`src/rtl/snn_pkg.sv`:
```
// Shared definitions for the SNN front end: loader FSM states and pixel geometry.
package snn_pkg;

    localparam int unsigned NUM_PIXELS_DEF = 784;
    localparam int unsigned PIX_ADDR_W     = 10;

    typedef enum logic [2:0] {
        StLoad,
        StUnpack,
        StStart,
        StWaitDone,
        StSend
    } loader_state_e;

endpackage

```
`src/rtl/snn_input_loader.sv`:
```
// Unpacks UART bytes into a 1-bit pixel RAM, starts the SNN core and returns its digit.
// Optional inter-byte idle timeout is enabled by defining SNN_LOADER_TIMEOUT_EN.
module snn_input_loader
    import snn_pkg::*;
#(
    parameter int unsigned NUM_PIXELS     = NUM_PIXELS_DEF,
    parameter int unsigned TIMEOUT_CYCLES = 500000
) (
    input  logic                  clk,
    input  logic                  rst_n,
    input  logic                  rx_rdy,
    input  logic [7:0]            rx_data,
    output logic                  ram_we,
    output logic [PIX_ADDR_W-1:0] ram_addr,
    output logic                  ram_data,
    output logic                  core_start,
    input  logic                  core_done,
    input  logic [3:0]            core_digit,
    output logic                  tx_start,
    output logic [7:0]            tx_data,
    input  logic                  tx_busy,
    output logic                  busy,
    output logic                  frame_err
);

    if ((NUM_PIXELS % 8) != 0 || NUM_PIXELS == 0 || NUM_PIXELS > (1 << PIX_ADDR_W)
        || TIMEOUT_CYCLES == 0) begin : g_param_check
        $error("snn_input_loader: invalid NUM_PIXELS or TIMEOUT_CYCLES");
    end

    localparam logic [PIX_ADDR_W-1:0] LastPix = PIX_ADDR_W'(NUM_PIXELS - 1);

    loader_state_e         state_q, state_d;
    logic [PIX_ADDR_W-1:0] pixel_cnt_q, pixel_cnt_d;
    logic [2:0]            bit_idx_q, bit_idx_d;
    logic [7:0]            shift_q, shift_d;
    logic [3:0]            digit_q, digit_d;
    logic                  tmo_expire;

`ifdef SNN_LOADER_TIMEOUT_EN
    localparam int unsigned TmoW = $clog2(TIMEOUT_CYCLES + 1);

    logic [TmoW-1:0] tmo_q, tmo_d;
    logic            frame_err_q;
    logic            partial;

    // Only a started frame sitting in LOAD can time out.
    assign partial    = (state_q == StLoad) && (pixel_cnt_q != '0);
    assign tmo_expire = partial && (tmo_q == TmoW'(TIMEOUT_CYCLES - 1));
    assign tmo_d      = (partial && !rx_rdy && !tmo_expire) ? tmo_q + 1'b1 : '0;
    assign frame_err  = frame_err_q;

    always_ff @(posedge clk or negedge rst_n) begin
        if (!rst_n) begin
            tmo_q       <= '0;
            frame_err_q <= 1'b0;
        end else begin
            tmo_q       <= tmo_d;
            frame_err_q <= tmo_expire;
        end
    end
`else
    assign tmo_expire = 1'b0;
    assign frame_err  = 1'b0;
`endif

    always_ff @(posedge clk or negedge rst_n) begin
        if (!rst_n) begin
            state_q     <= StLoad;
            pixel_cnt_q <= '0;
            bit_idx_q   <= '0;
            shift_q     <= '0;
            digit_q     <= '0;
        end else begin
            state_q     <= state_d;
            pixel_cnt_q <= pixel_cnt_d;
            bit_idx_q   <= bit_idx_d;
            shift_q     <= shift_d;
            digit_q     <= digit_d;
        end
    end

    always_comb begin
        state_d     = state_q;
        pixel_cnt_d = pixel_cnt_q;
        bit_idx_d   = bit_idx_q;
        shift_d     = shift_q;
        digit_d     = digit_q;
        ram_we      = 1'b0;
        ram_addr    = '0;
        ram_data    = 1'b0;
        core_start  = 1'b0;
        tx_start    = 1'b0;

        unique case (state_q)
            StLoad: begin
                // A coincident byte still lands, but as pixel 0 of a fresh frame.
                if (tmo_expire) begin
                    pixel_cnt_d = '0;
                end
                if (rx_rdy) begin
                    shift_d   = rx_data;
                    bit_idx_d = '0;
                    state_d   = StUnpack;
                end
            end
            StUnpack: begin
                ram_we      = 1'b1;
                ram_addr    = pixel_cnt_q;
                ram_data    = shift_q[0];
                shift_d     = {1'b0, shift_q[7:1]};
                pixel_cnt_d = pixel_cnt_q + 1'b1;
                bit_idx_d   = bit_idx_q + 1'b1;
                if (bit_idx_q == 3'd7) begin
                    state_d = (pixel_cnt_q == LastPix) ? StStart : StLoad;
                end
            end
            StStart: begin
                core_start  = 1'b1;
                pixel_cnt_d = '0;
                state_d     = StWaitDone;
            end
            StWaitDone: begin
                if (core_done) begin
                    digit_d = core_digit;
                    state_d = StSend;
                end
            end
            StSend: begin
                if (!tx_busy) begin
                    tx_start = 1'b1;
                    state_d  = StLoad;
                end
            end
            default: state_d = StLoad;
        endcase
    end

    assign tx_data = {4'h0, digit_q};
    assign busy    = (state_q != StLoad);

endmodule
```
`config.mk`:
```
export PLATFORM = ihp-sg13g2
export DESIGN_NAME = snn_input_loader
export DESIGN_NICKNAME = d
export VERILOG_FILES = /design/src/rtl/snn_pkg.sv /design/src/rtl/snn_input_loader.sv
export SDC_FILE = /design/constraint.sdc
export NUM_CORES = 1
export LEC_CHECK = 0
export BUFFER_PORTS_ARGS = -buffer_cell sg13g2_buf_2
export CORE_MARGIN = 35
export CORE_UTILIZATION = 40
export DETAILED_ROUTE_END_ITERATION = 10
export GPL_ROUTABILITY_DRIVEN = 0
export PLACE_DENSITY_LB_ADDON = 0.3
export SYNTH_ARGS = -nofsm -noshare
export SYNTH_HDL_FRONTEND = slang
export SYNTH_SLANG_ARGS = --single-unit
```
`constraint.sdc`:
```
create_clock -name clk -period 1.5 [get_ports clk]
set_input_delay 0.15 -clock clk [delete_from_list [all_inputs] [get_ports clk]]
set_output_delay 0.15 -clock clk [all_outputs]
set_load 0.03 [all_outputs]
```
# Word-level counts from Yosys, hierarchy flattened
# Index checks and enable logic that the tools add are counted.
[totals] reg_bits=28 inputBits=17 output_inout_bits=24 word_cells=41
[op_classes] n_addsub=2 eq_ne=10 muxes=17 reduce_logical=7
[op_table] operator="one-hot mux 10 bit (2 select lines)" count=1
[op_table] operator="one-hot mux 8 bit (2 select lines)" count=1
[op_table] operator="two-way mux 3 bit" count=5
[op_table] operator="one-hot mux 3 bit (5 select lines)" count=1
[op_table] operator="adder 10 x 1 -> 10 bit, second input constant" count=1
[op_table] operator="equality test 10 bit, second input constant" count=1
[op_table] operator="two-way mux 10 bit" count=1
[op_table] operator="two-way mux 8 bit" count=1
[op_table] operator="!= test 2 bit, second input constant" count=4
[op_table] operator="equality test 3 x 2 -> 1 bit, second input constant" count=2
[op_table] operator="equality test 3 bit, second input constant" count=2
[op_table] operator="one-hot mux 3 bit (2 select lines)" count=1
[op_table] operator="two-way mux 1 bit" count=5
[op_table] operator="AND reduction 2 bit" count=2
[op_table] operator="AND reduction 4 bit" count=1
[op_table] operator="nonzero test 2 bit" count=2
[op_table] operator="adder 3 x 1 -> 3 bit, second input constant" count=1
[op_table] operator="equality test 3 x 1 -> 1 bit, second input constant" count=1
[op_table] operator="zero test 3 bit" count=1
[op_table] operator="nonzero test 3 bit" count=1
[op_table] operator="two-way mux 2 bit" count=1

# Longest topological paths before layout
# Gate-level depths: netlist (run 1).
[logic_depth] ltp_word=4 ltp_mapped=8 ltp_nobuf=5

# Least setup slack after synthesis (run 1)
# No wires, ideal clock.
[synth_timing] kind="flip-flop to output port" startpoint="register state_q[1]" endpoint="output tx_start" arrival_time_ns=0.867 t_required_ns=1.350 setup_slack_ns=0.483 path_stages_with_launch=4 path_buffers=2 cell_sequence="dfrbpq_1 > buf_1 > buf_1 > nor4_1"
[synth_between] elab_chain_cells=2
[synth_rtl] element="from (decl)" line="snn_input_loader.sv:33" rtl="loader_state_e state_q, state_d;"
[synth_rtl] element="from (signal assigned)" line="snn_input_loader.sv:69" rtl="state_q <= StLoad;"
[synth_rtl] element="from (signal assigned)" line="snn_input_loader.sv:75" rtl="state_q <= state_d;"
[synth_rtl] element="equality test 3 bit" line="snn_input_loader.sv:95" rtl="unique case (state_q)"
[synth_rtl] element="two-way mux 1 bit" line="snn_input_loader.sv:95"
[synth_rtl] element="to (decl)" line="snn_input_loader.sv:19" rtl="output logic tx_start,"
# Every way passes these cells.

# Worst setup path after layout (run 1)
[layout_timing] startpoint="register state_q[0]" endpoint="output ram_data"
[layout_between] elab_chain_cells=2
[layout_rtl] element="equality test 3 x 1 -> 1 bit" line="snn_input_loader.sv:95"
[layout_rtl] element="two-way mux 1 bit" line="snn_input_loader.sv:95"
[layout_rtl] element="to (decl)" line="snn_input_loader.sv:15" rtl="output logic ram_data,"
# Every way passes these cells.

==> results.json, run 1 <==
{
  "status": "complete, no violations",
  "rows": 21,
  "cp_max_fo": 8,
  "nWellTaps": 0,
  "hp-class": "primary input to flop",
  "clockBufferDepth": 2,
  "setup_viol": 0,
  "core_um2": 6630,
  "fin_cells": 201,
  "place_hpwl_um": 4690,
  "synth_top_area_cell": "dfrbpq_1",
  "fmaxAchievable_mhz": 749,
  "dr.pass1.iters": 4,
  "path_clk_slew_ns": 0.05,
  "grt_usage_pct": 3.24,
  "final_common_cell": "buf_2",
  "synth_area_um2": 2800,
  "drv_slew": 0,
  "die_w_um": 154,
  "root_buffer": "buf_4",
  "cts_setup_buffers": 0,
  "overflow": 0,
  "dr.first_iter.drc_count": 54,
  "power.total_mw": 2.48,
  "dr_wl_metal3_um": 2890,
  "ys_seq_elements": 28,
  "fin_crit_ns": 1.34,
  "avgRoutedWirePerCell_um": 28.7,
  "grt_pass1_wl_um": 8620,
  "grt_setup_unrepaired": "no",
  "area_delta_synth_final_pct": 12.7,
  "worstPathArrival_ns": 1.19,
  "die_area_um2": 23600,
  "wirelength_um": 5760,
  "fin_skew_ns": 0.00284,
  "final_cell_mix": "buf_2 (35), dfrbpq_1 (28), mux2_1 (23)",
  "cts-resized-gates": 0,
  "start_util_pct": 42.2,
  "worstMarginPinSlew_ns": 0.253,
  "hold-worst-slack_ns": 0.141,
  "cp-end-kind": "output pin",
  "via_per_inst": 6.10,
  "synth_top_area_share_pct": 49.1,
  "period_share_pct": 89.0,
  "cts_made_buffers": 5,
  "cts.sinks": 28,
  "total_leakage_power_nw": 233,
  "hold_buffers": 0,
  "relSlewSlack_pct": 89.9,
  "avgSynthCellArea_um2": 17.6,
  "synth.area.top_cells": "dfrbpq_1 (49%), mux2_1 (15%), a21o_1 (3.2%)",
  "antenna_cells": 0,
  "boundaryPins": 41,
  "ys_seq_area_share_pct": 49.1,
  "crit_path_start_kind": "flop",
  "portBuffers": 35,
  "yosys_warnings": 1,
  "synthCells": 159,
  "vias": 1226,
  "metal2_length_um": 2760,
  "route.metal4.wl_um": 108,
  "drive_gt1_share_pct": 21.4,
  "cp.required_ns": 1.35,
  "dp.cells": 196,
  "grt_pass1_vias": 1291,
  "synth.distinct_cells": 27,
  "insertion_delay_ns": 0.20,
  "antenna_found_initial": 0,
  "hold_violations": 0,
  "drv_fanout": 0,
  "nFillCells": 398,
  "drc": 0,
  "ir_drop_mv": 3.10,
  "ant_nets": 0,
  "post-place-ws_ns": 0.311,
  "grt_max_degree": 9,
  "finalNetCount": 220,
  "cap_violations": 0,
  "pwr_density_cell_nw_per_um2": 789,
  "htreeDepth": 2,
  "cts_tree": "built",
  "die_height_um": 154,
  "worst_slack_ns": 0.165,
  "tns_ns": 0,
  "crit_type": "flop to output pin"
}
[metal layers]
| metal | up-vias | global-route usage (%) | share of wire (%) |
|---|---|---|---|
| Metal5 | - | 0 | 0 |
| Metal1 | 643 | - | - |
| Metal3 | 22 | 5.98 | 50 |
| Metal2 | 561 | 7.08 | 48 |
| Metal4 | 0 | 0 | 1.9 |
[state kept, by name, indices dropped and copies added (netlist names)]
signal / cells
bit_idx_q: 3
shift_q: 8
state_q: 3
digit_q: 4
pixel_cnt_q: 10
[kinds of logic after synthesis]
logic type / Yosys count / synth area share, %
muxes: 23 / 14.9
xor gates and xnor gates: 1 / 0.519
buffers and inverters: 26 / 8.05
AOI/OAI and AO/OA: 23 / 8.57
other: 1 / 0.260
DFF: 28 / 49.1
and+or+nand+nor: 57 / 18.6
[where the power goes]
| part | internal, mW | switching (mW) |
|---|---|---|
| clock | 0.123 | 0.149 |
| combinational | 0.374 | 0.443 |
| sequential | 1.31 | 0.0899 |
[metrics by stage]
step           utilization, %  instance area (um^2)
6_report                 47.5                  3150
5_1_grt                  47.5                  3150
4_1_cts                  47.5                  3150
3_5_place_dp             46.4                  3080
3_3_place_gp             46.4                  3080
2_1_floorplan               -                  2830
[Yosys cell counts (all sizes together)]
cell	number
a21oi	6
a21o	7
a221oi	1
nand3	7
and2	7
mux2	23
nor2b	5
nor2	9
dfrbpq	28
or2	2
nand2	9
nor3	5
xor2	1
tielo	1
buf	15
o21ai	9
and3	1
nor4	3
inv	11
nand4	5
and4	2
nand2b	2
[worst paths after layout]
kind / start / to / slack (ns) / depth (start not counted)
worst max-delay path: state_q[0]$_DFFE_PN0P_ / ram_data / 0.16 / 6
worst min-delay path: tx_busy / state_q[2]$_DFFE_PN0P_ / 0.14 / 3
worst max register to register: state_q[0]$_DFFE_PN0P_ / shift_q[5]$_DFFE_PN0P_ / 0.31 / 6
worst min register to register: pixel_cnt_q[4]$_DFFE_PN0P_ / pixel_cnt_q[4]$_DFFE_PN0P_ / 0.29 / 2
max in group asynchronous: rst_n / pixel_cnt_q[1]$_DFFE_PN0P_ / 1.00 / 2
min in group asynchronous: rst_n / pixel_cnt_q[9]$_DFFE_PN0P_ / 0.19 / 1
[cell type report]
type / count / area (um^2) / area share, %
Multi-Input combinational cell: 104 / 1190 / 37.8
Sequential cell: 28 / 1370 / 43.5
Tie cell: 5 / 36.3 / 1.15
Timing Repair Buffer: 48 / 412 / 13.1
Inverter: 11 / 65.3 / 2.07
Clock buffer: 5 / 72.6 / 2.30
[worst max-delay path, stage by stage (launching register included)]
cell and delay (ns):
dfrbpq_1 0.20, nor2b_2 0.15, nand2_2 0.13, inv_4 0.06
buf_1 0.21, and2_1 0.14, buf_2 0.11
(Power assumes the default switching activity.)
==> run 2: changes to the inputs <==
PLACE_DENSITY_LB_ADDON = 0.08   (was 0.3)
==> run 2 against run 1 <==
Against the previous run: worst setup slack worse by 0.032 ns; die area unchanged; worst hold slack worse by 0.0044 ns; clock power about the same; sequential power about the same; non-clock buffer count up 1; fmax down 2.3%; count of clock-buffer cells in the layout unchanged.
==> results.json, run 2 (synthesis results as in run 1) <==
{
  "status": "complete, no violations",
  "slowest_delay_ns": 0.20,
  "total_leakage_power_nw": 230,
  "period_share_pct": 91.1,
  "relSlewSlack_pct": 89.6,
  "fmaxAchievable_mhz": 731,
  "portBuffers": 35,
  "cp_max_fo": 8,
  "cap_violations": 0,
  "power_frac_comb_pct": 32.6,
  "tns_ns": 0,
  "drive_gt1_share_pct": 21.3,
  "cts.sinks": 28,
  "wirelength_um": 5760,
  "avgRoutedWirePerCell_um": 28.5,
  "grt_setup_unrepaired": "no",
  "hp-class": "primary input to flop",
  "cp-end-kind": "output pin",
  "boundaryPins": 41,
  "die_w_um": 154,
  "grt_pass1_vias": 1258,
  "vias": 1205,
  "pwr-share-clk_pct": 11.0,
  "dr.first_iter.drc_count": 55,
  "final_common_cell": "buf_2",
  "cts_setup_buffers": 0,
  "drc": 0,
  "min_from": "tx_busy",
  "largestRegisters": "pixel_cnt_q: 10 flops, shift_q: 8 flops, digit_q: 4 flops",
  "grt_usage_pct": 3.25,
  "die_height_um": 154,
  "die_area_um2": 23600,
  "power.total_mw": 2.48,
  "largest_register_ffs": 10,
  "place_hpwl_um": 4760,
  "cp_cell_sequence": "nor2b_2 > nand2_2 > inv_4 > buf_1 > and2_1 > buf_2",
  "overflow": 0,
  "seqPwrFrac_pct": 56.4,
  "dr_wl_metal3_um": 2650,
  "r2r_setup_slack_ns": 0.30,
  "hold_violations": 0,
  "critical_path.top_delay_family": "simple AND/OR/NAND/NOR gates",
  "power.switching_uw": 676,
  "fin_skew_ns": 0.00287,
  "clockBufferDepth": 2,
  "setup_viol": 0,
  "worstMarginPinSlew_ns": 0.262,
  "path_clk_slew_ns": 0.05,
  "crit_type": "flop to output pin",
  "finalNetCount": 221,
  "htreeDepth": 2,
  "nFillCells": 402,
  "crit_slowest_cell": "dfrbpq_1",
  "fin_crit_ns": 1.37,
  "nWellTaps": 0,
  "ir_drop_mv": 4.87,
  "grt_max_degree": 9,
  "drv_fanout": 0,
  "root_buffer": "buf_4",
  "cts_tree": "built",
  "hold_buffers": 0,
  "regMostFlops": "pixel_cnt_q",
  "insertion_delay_ns": 0.20,
  "dr.pass1.iters": 4,
  "cts-resized-gates": 0,
  "r2r-start": "state_q[0]$_DFFE_PN0P_",
  "critPathLaunch": "state_q[0]$_DFFE_PN0P_",
  "ant_nets": 0,
  "crit_path_start_kind": "flop",
  "final_cell_mix": "buf_2 (35), dfrbpq_1 (28), mux2_1 (23)",
  "start_util_pct": 42.2,
  "via_per_inst": 5.97,
  "route.metal4.wl_um": 59,
  "grt_pass1_wl_um": 8470,
  "pwr_density_cell_nw_per_um2": 785,
  "p_sw_share_pct": 27.3,
  "cts_made_buffers": 5,
  "metal2_length_um": 3050,
  "cp.required_ns": 1.35,
  "rows": 21,
  "cp.buffers_inverters": 3,
  "drv_slew": 0,
  "internal_power_mw": 1.80,
  "worstPathArrival_ns": 1.22,
  "core_um2": 6630,
  "antenna_found_initial": 0,
  "area_delta_synth_final_pct": 12.9,
  "antenna_cells": 0
}
## run 2: cell count changes in the layout (fill, tap and decap cells not counted), sizes merged
cell / before / now
buf: 53 / 54
## run 2: metrics by stage
step / hold slack [ns] / utilization [%] / setup WS (ns) / std cells / instance area [um^2]
after floorplan: 0.247 / - / 0.483 / 163 / 2830
after global placement: 0.289 / 46.5 / 0.363 / 197 / 3080
after detailed placement: 0.286 / 46.5 / 0.306 / 197 / 3080
after CTS: 0.125 / 47.6 / 0.108 / 202 / 3160
after global routing: 0.131 / 47.6 / 0.0382 / 202 / 3160
final: 0.137 / 47.6 / 0.133 / 202 / 3160
## run 2: path summary, 6_finish.rpt
path	to	depth (start not counted)
min in group asynchronous	pixel_cnt_q[4]$_DFFE_PN0P_	1
min reg2reg	pixel_cnt_q[4]$_DFFE_PN0P_	1
max reg2reg	shift_q[1]$_DFFE_PN0P_	6
min	state_q[2]$_DFFE_PN0P_	3
max in group asynchronous	shift_q[2]$_DFFE_PN0P_	2
max	ram_data	6
## run 2: per-layer routing
| metal | vias up | track usage [%] | part of all wire [%] |
|---|---|---|---|
| Metal5 | - | 0 | 0 |
| Metal4 | 0 | 0 | 1.0 |
| Metal3 | 18 | 5.70 | 46 |
| Metal2 | 541 | 7.49 | 53 |
| Metal1 | 646 | - | - |
## run 2: cell type report
class / instances / area (um^2) / area share, %
sequential: 28 / 1370 / 43.4
multi-input combinational: 104 / 1190 / 37.8
timing repair buffer: 49 / 419 / 13.3
clock buffer: 5 / 72.6 / 2.30
inverter: 11 / 65.3 / 2.07
tie: 5 / 36.3 / 1.15
## run 2: power groups by stage
stage / Clock [mW] / Sequential (mW) / Combinational (mW)
floorplan: 0 / 1.38 / 0.692
global placement: 0 / 1.41 / 0.804
detailed placement: 0 / 1.41 / 0.822
CTS: 0.287 / 1.40 / 0.822
global route: 0.307 / 1.41 / 0.890
finish: 0.274 / 1.40 / 0.807
## run 2: tightest hold or removal path, stage by stage
cell	delay (ns)
buf_2	0.07
nand3_1	0.04
nand2b_1	0.05
==> run 3: changes to the inputs <==
ABC_AREA = 1   (was not set)
CORE_UTILIZATION = 57   (was 40)
REMOVE_ABC_BUFFERS = 1   (was not set)
==> run 3 against run 2 <==
Against the previous run: clock skew rose by 0.0022 ns; total power fell by 4.9%; critical path type unchanged; worst hold slack improved by 0.0016 ns; final cell count rose by 7.4%.
==> results.json, run 3 <==
{
  "drv_slew": 0,
  "tns_ns": 0,
  "via_per_inst": 5.59,
  "grt_usage_pct": 3.78,
  "boundaryPins": 41,
  "hp-class": "primary input to flop",
  "drv_fanout": 0,
  "synth_area_um2": 2620,
  "fmaxAchievable_mhz": 814,
  "wirelength_um": 5320,
  "finalNetCount": 236,
  "die_area_um2": 19000,
  "antenna_cells": 0,
  "htreeDepth": 2,
  "slowest_delay_ns": 0.22,
  "status": "complete, no violations",
  "crit_type": "flop to output pin",
  "grt_max_degree": 9,
  "vias": 1212,
  "cp-end-kind": "output pin",
  "internal_power_mw": 1.65,
  "cap_violations": 0,
  "clockBufferDepth": 2,
  "cts_tree": "built",
  "cts.sinks": 28,
  "crit_slowest_cell": "dfrbpq_1",
  "area_delta_synth_final_pct": 13.9,
  "grt_setup_unrepaired": "no",
  "portBuffers": 35,
  "p_sw_share_pct": 30.1,
  "nFillCells": 229,
  "drive_gt1_share_pct": 24.0,
  "hold_violations": 0,
  "place_hpwl_um": 4500,
  "post-place-ws_ns": 0.460,
  "fin_cells": 217,
  "dp.cells": 212,
  "avgSynthCellArea_um2": 15.1,
  "period_share_pct": 81.9,
  "hold_buffers": 0,
  "synthTopCellsByCount": "dfrbpq_1 (28), nor2_1 (21), inv_1 (19)",
  "synth.distinct_cells": 25,
  "pwr_density_cell_nw_per_um2": 791,
  "grt_pass1_wl_um": 8150,
  "yosys_warnings": 1,
  "worstMarginPinSlew_ns": 0.237,
  "grt_pass1_vias": 1263,
  "synth.area.top_cells": "dfrbpq_1 (52%), a21oi_1 (6.2%), o21ai_1 (6.2%)",
  "synth_ff_type": "dfrbpq_1",
  "worstPathArrival_ns": 1.08,
  "ys_seq_elements": 28,
  "cts_made_buffers": 5,
  "root_buffer": "buf_2",
  "die_height_um": 138,
  "cp.required_ns": 1.35,
  "fin_crit_ns": 1.23,
  "core_um2": 4350,
  "synthCells": 173,
  "cts-resized-gates": 0,
  "final_common_cell": "buf_2",
  "ys_seq_area_share_pct": 52.4,
  "power_frac_comb_pct": 31.5,
  "synth_top_area_share_pct": 52.4,
  "die_w_um": 138,
  "synth.most_common_cell": "dfrbpq_1",
  "worst_slack_ns": 0.272,
  "total_leakage_power_nw": 98.2,
  "cp_max_fo": 8,
  "avgRoutedWirePerCell_um": 24.5,
  "power.switching_uw": 709,
  "crit_path_start_kind": "flop",
  "path_clk_slew_ns": 0.07,
  "largest_register_ffs": 10,
  "setup_viol": 0,
  "ir_drop_mv": 10.9,
  "final_cell_mix": "buf_2 (40), dfrbpq_1 (28), nor2_1 (21)",
  "dr.first_iter.drc_count": 53,
  "dr.pass1.iters": 4,
  "largestRegisters": "pixel_cnt_q: 10 flops, shift_q: 8 flops, digit_q: 4 flops",
  "insertion_delay_ns": 0.20,
  "drc": 0,
  "ant_nets": 0,
  "rows": 17,
  "cts_setup_buffers": 0,
  "fin_skew_ns": 0.00502,
  "antenna_found_initial": 0,
  "relSlewSlack_pct": 90.6,
  "pwr-share-clk_pct": 8.8,
  "nWellTaps": 0,
  "seqPwrFrac_pct": 59.7,
  "cp_cell_sequence": "nor2_2 > nand2_2 > buf_1 > nor2_1 > buf_2",
  "synth_top_area_cell": "dfrbpq_1",
  "start_util_pct": 60.2,
  "regMostFlops": "pixel_cnt_q",
  "overflow": 0
}
==> run 3: cell count changes after synthesis, sizes merged, moves of 4 or more <==
cell	change
a21o	-7
inv	+12
buf	-6
nor2	+13
nand2	+13
nand4	-4
mux2	-19
and2	-6
nand2b	+5
o21ai	+9
a21oi	+12
==> run 3: final timing paths <==
path	startpoint	end	slack (ns)	cells after the start
max	state_q[2]$_DFFE_PN0P_	ram_addr[7]	0.27	5
max in group asynchronous	rst_n	digit_q[1]$_DFFE_PN0P_	1.01	2
max reg2reg	state_q[2]$_DFFE_PN0P_	shift_q[6]$_DFFE_PN0P_	0.41	8
min in group asynchronous	rst_n	pixel_cnt_q[4]$_DFFE_PN0P_	0.18	1
min	core_digit[0]	digit_q[0]$_DFFE_PN0P_	0.14	2
min reg2reg	shift_q[0]$_DFFE_PN0P_	shift_q[0]$_DFFE_PN0P_	0.30	2
==> run 3: cells by family after synthesis <==
family	after synthesis	synth area share, %
multiplexers	4	2.77
AND/OR/NAND/NOR	72	23.4
AO/OA/AOI/OAI	36	12.5
other	1	0.277
flip-flops	28	52.4
buffers and inverters	32	8.60
==> run 3: per-layer routing <==
| metal | wire (um) | vias to the layer above | track usage, % |
|---|---|---|---|
| Metal4 | 119 | 0 | 0 |
| Metal5 | 0 | - | 0 |
| Metal2 | 2770 | 520 | 8.64 |
| Metal1 | - | 660 | - |
| Metal3 | 2430 | 32 | 6.65 |
==> run 3: area by class of cell <==
cell class / instances / area [um^2] / share of cell area (%)
inverters: 23 / 132 / 4.44
clock buffers: 5 / 45.4 / 1.52
repair buffers: 44 / 383 / 12.8
multi-input cells: 112 / 1010 / 34.0
tie cells: 5 / 36.3 / 1.22
flip-flops and latches: 28 / 1370 / 46.0
==> run 3: critical path, delay by kind of cell (launching register included) <==
kind	cells	cell delay [ns]
buffers and inverters	2	0.31
DFF	1	0.22
and+or+nand+nor	3	0.34
==> run 3: power groups by stage <==
| stage | combinational [mW] | sequential [mW] | clock [mW] |
|---|---|---|---|
| floorplan | 0.497 | 1.42 | 0 |
| global placement | 0.725 | 1.42 | 0 |
| detailed placement | 0.749 | 1.43 | 0 |
| CTS | 0.756 | 1.41 | 0.213 |
| global route | 0.844 | 1.42 | 0.235 |
| finish | 0.743 | 1.41 | 0.207 |
==> run 3: through the flow <==
stage | hold slack (ns) | utilization, % | total power [mW] | cell area, um^2
5_1_grt | 0.114 | 68.5 | 2.50 | 2980
3_5_place_dp | 0.281 | 67.5 | 2.18 | 2940
6_report | 0.139 | 68.5 | 2.36 | 2980
4_1_cts | 0.129 | 68.5 | 2.38 | 2980
3_3_place_gp | 0.279 | 67.5 | 2.15 | 2940
2_1_floorplan | 0.247 | - | 1.92 | 2550
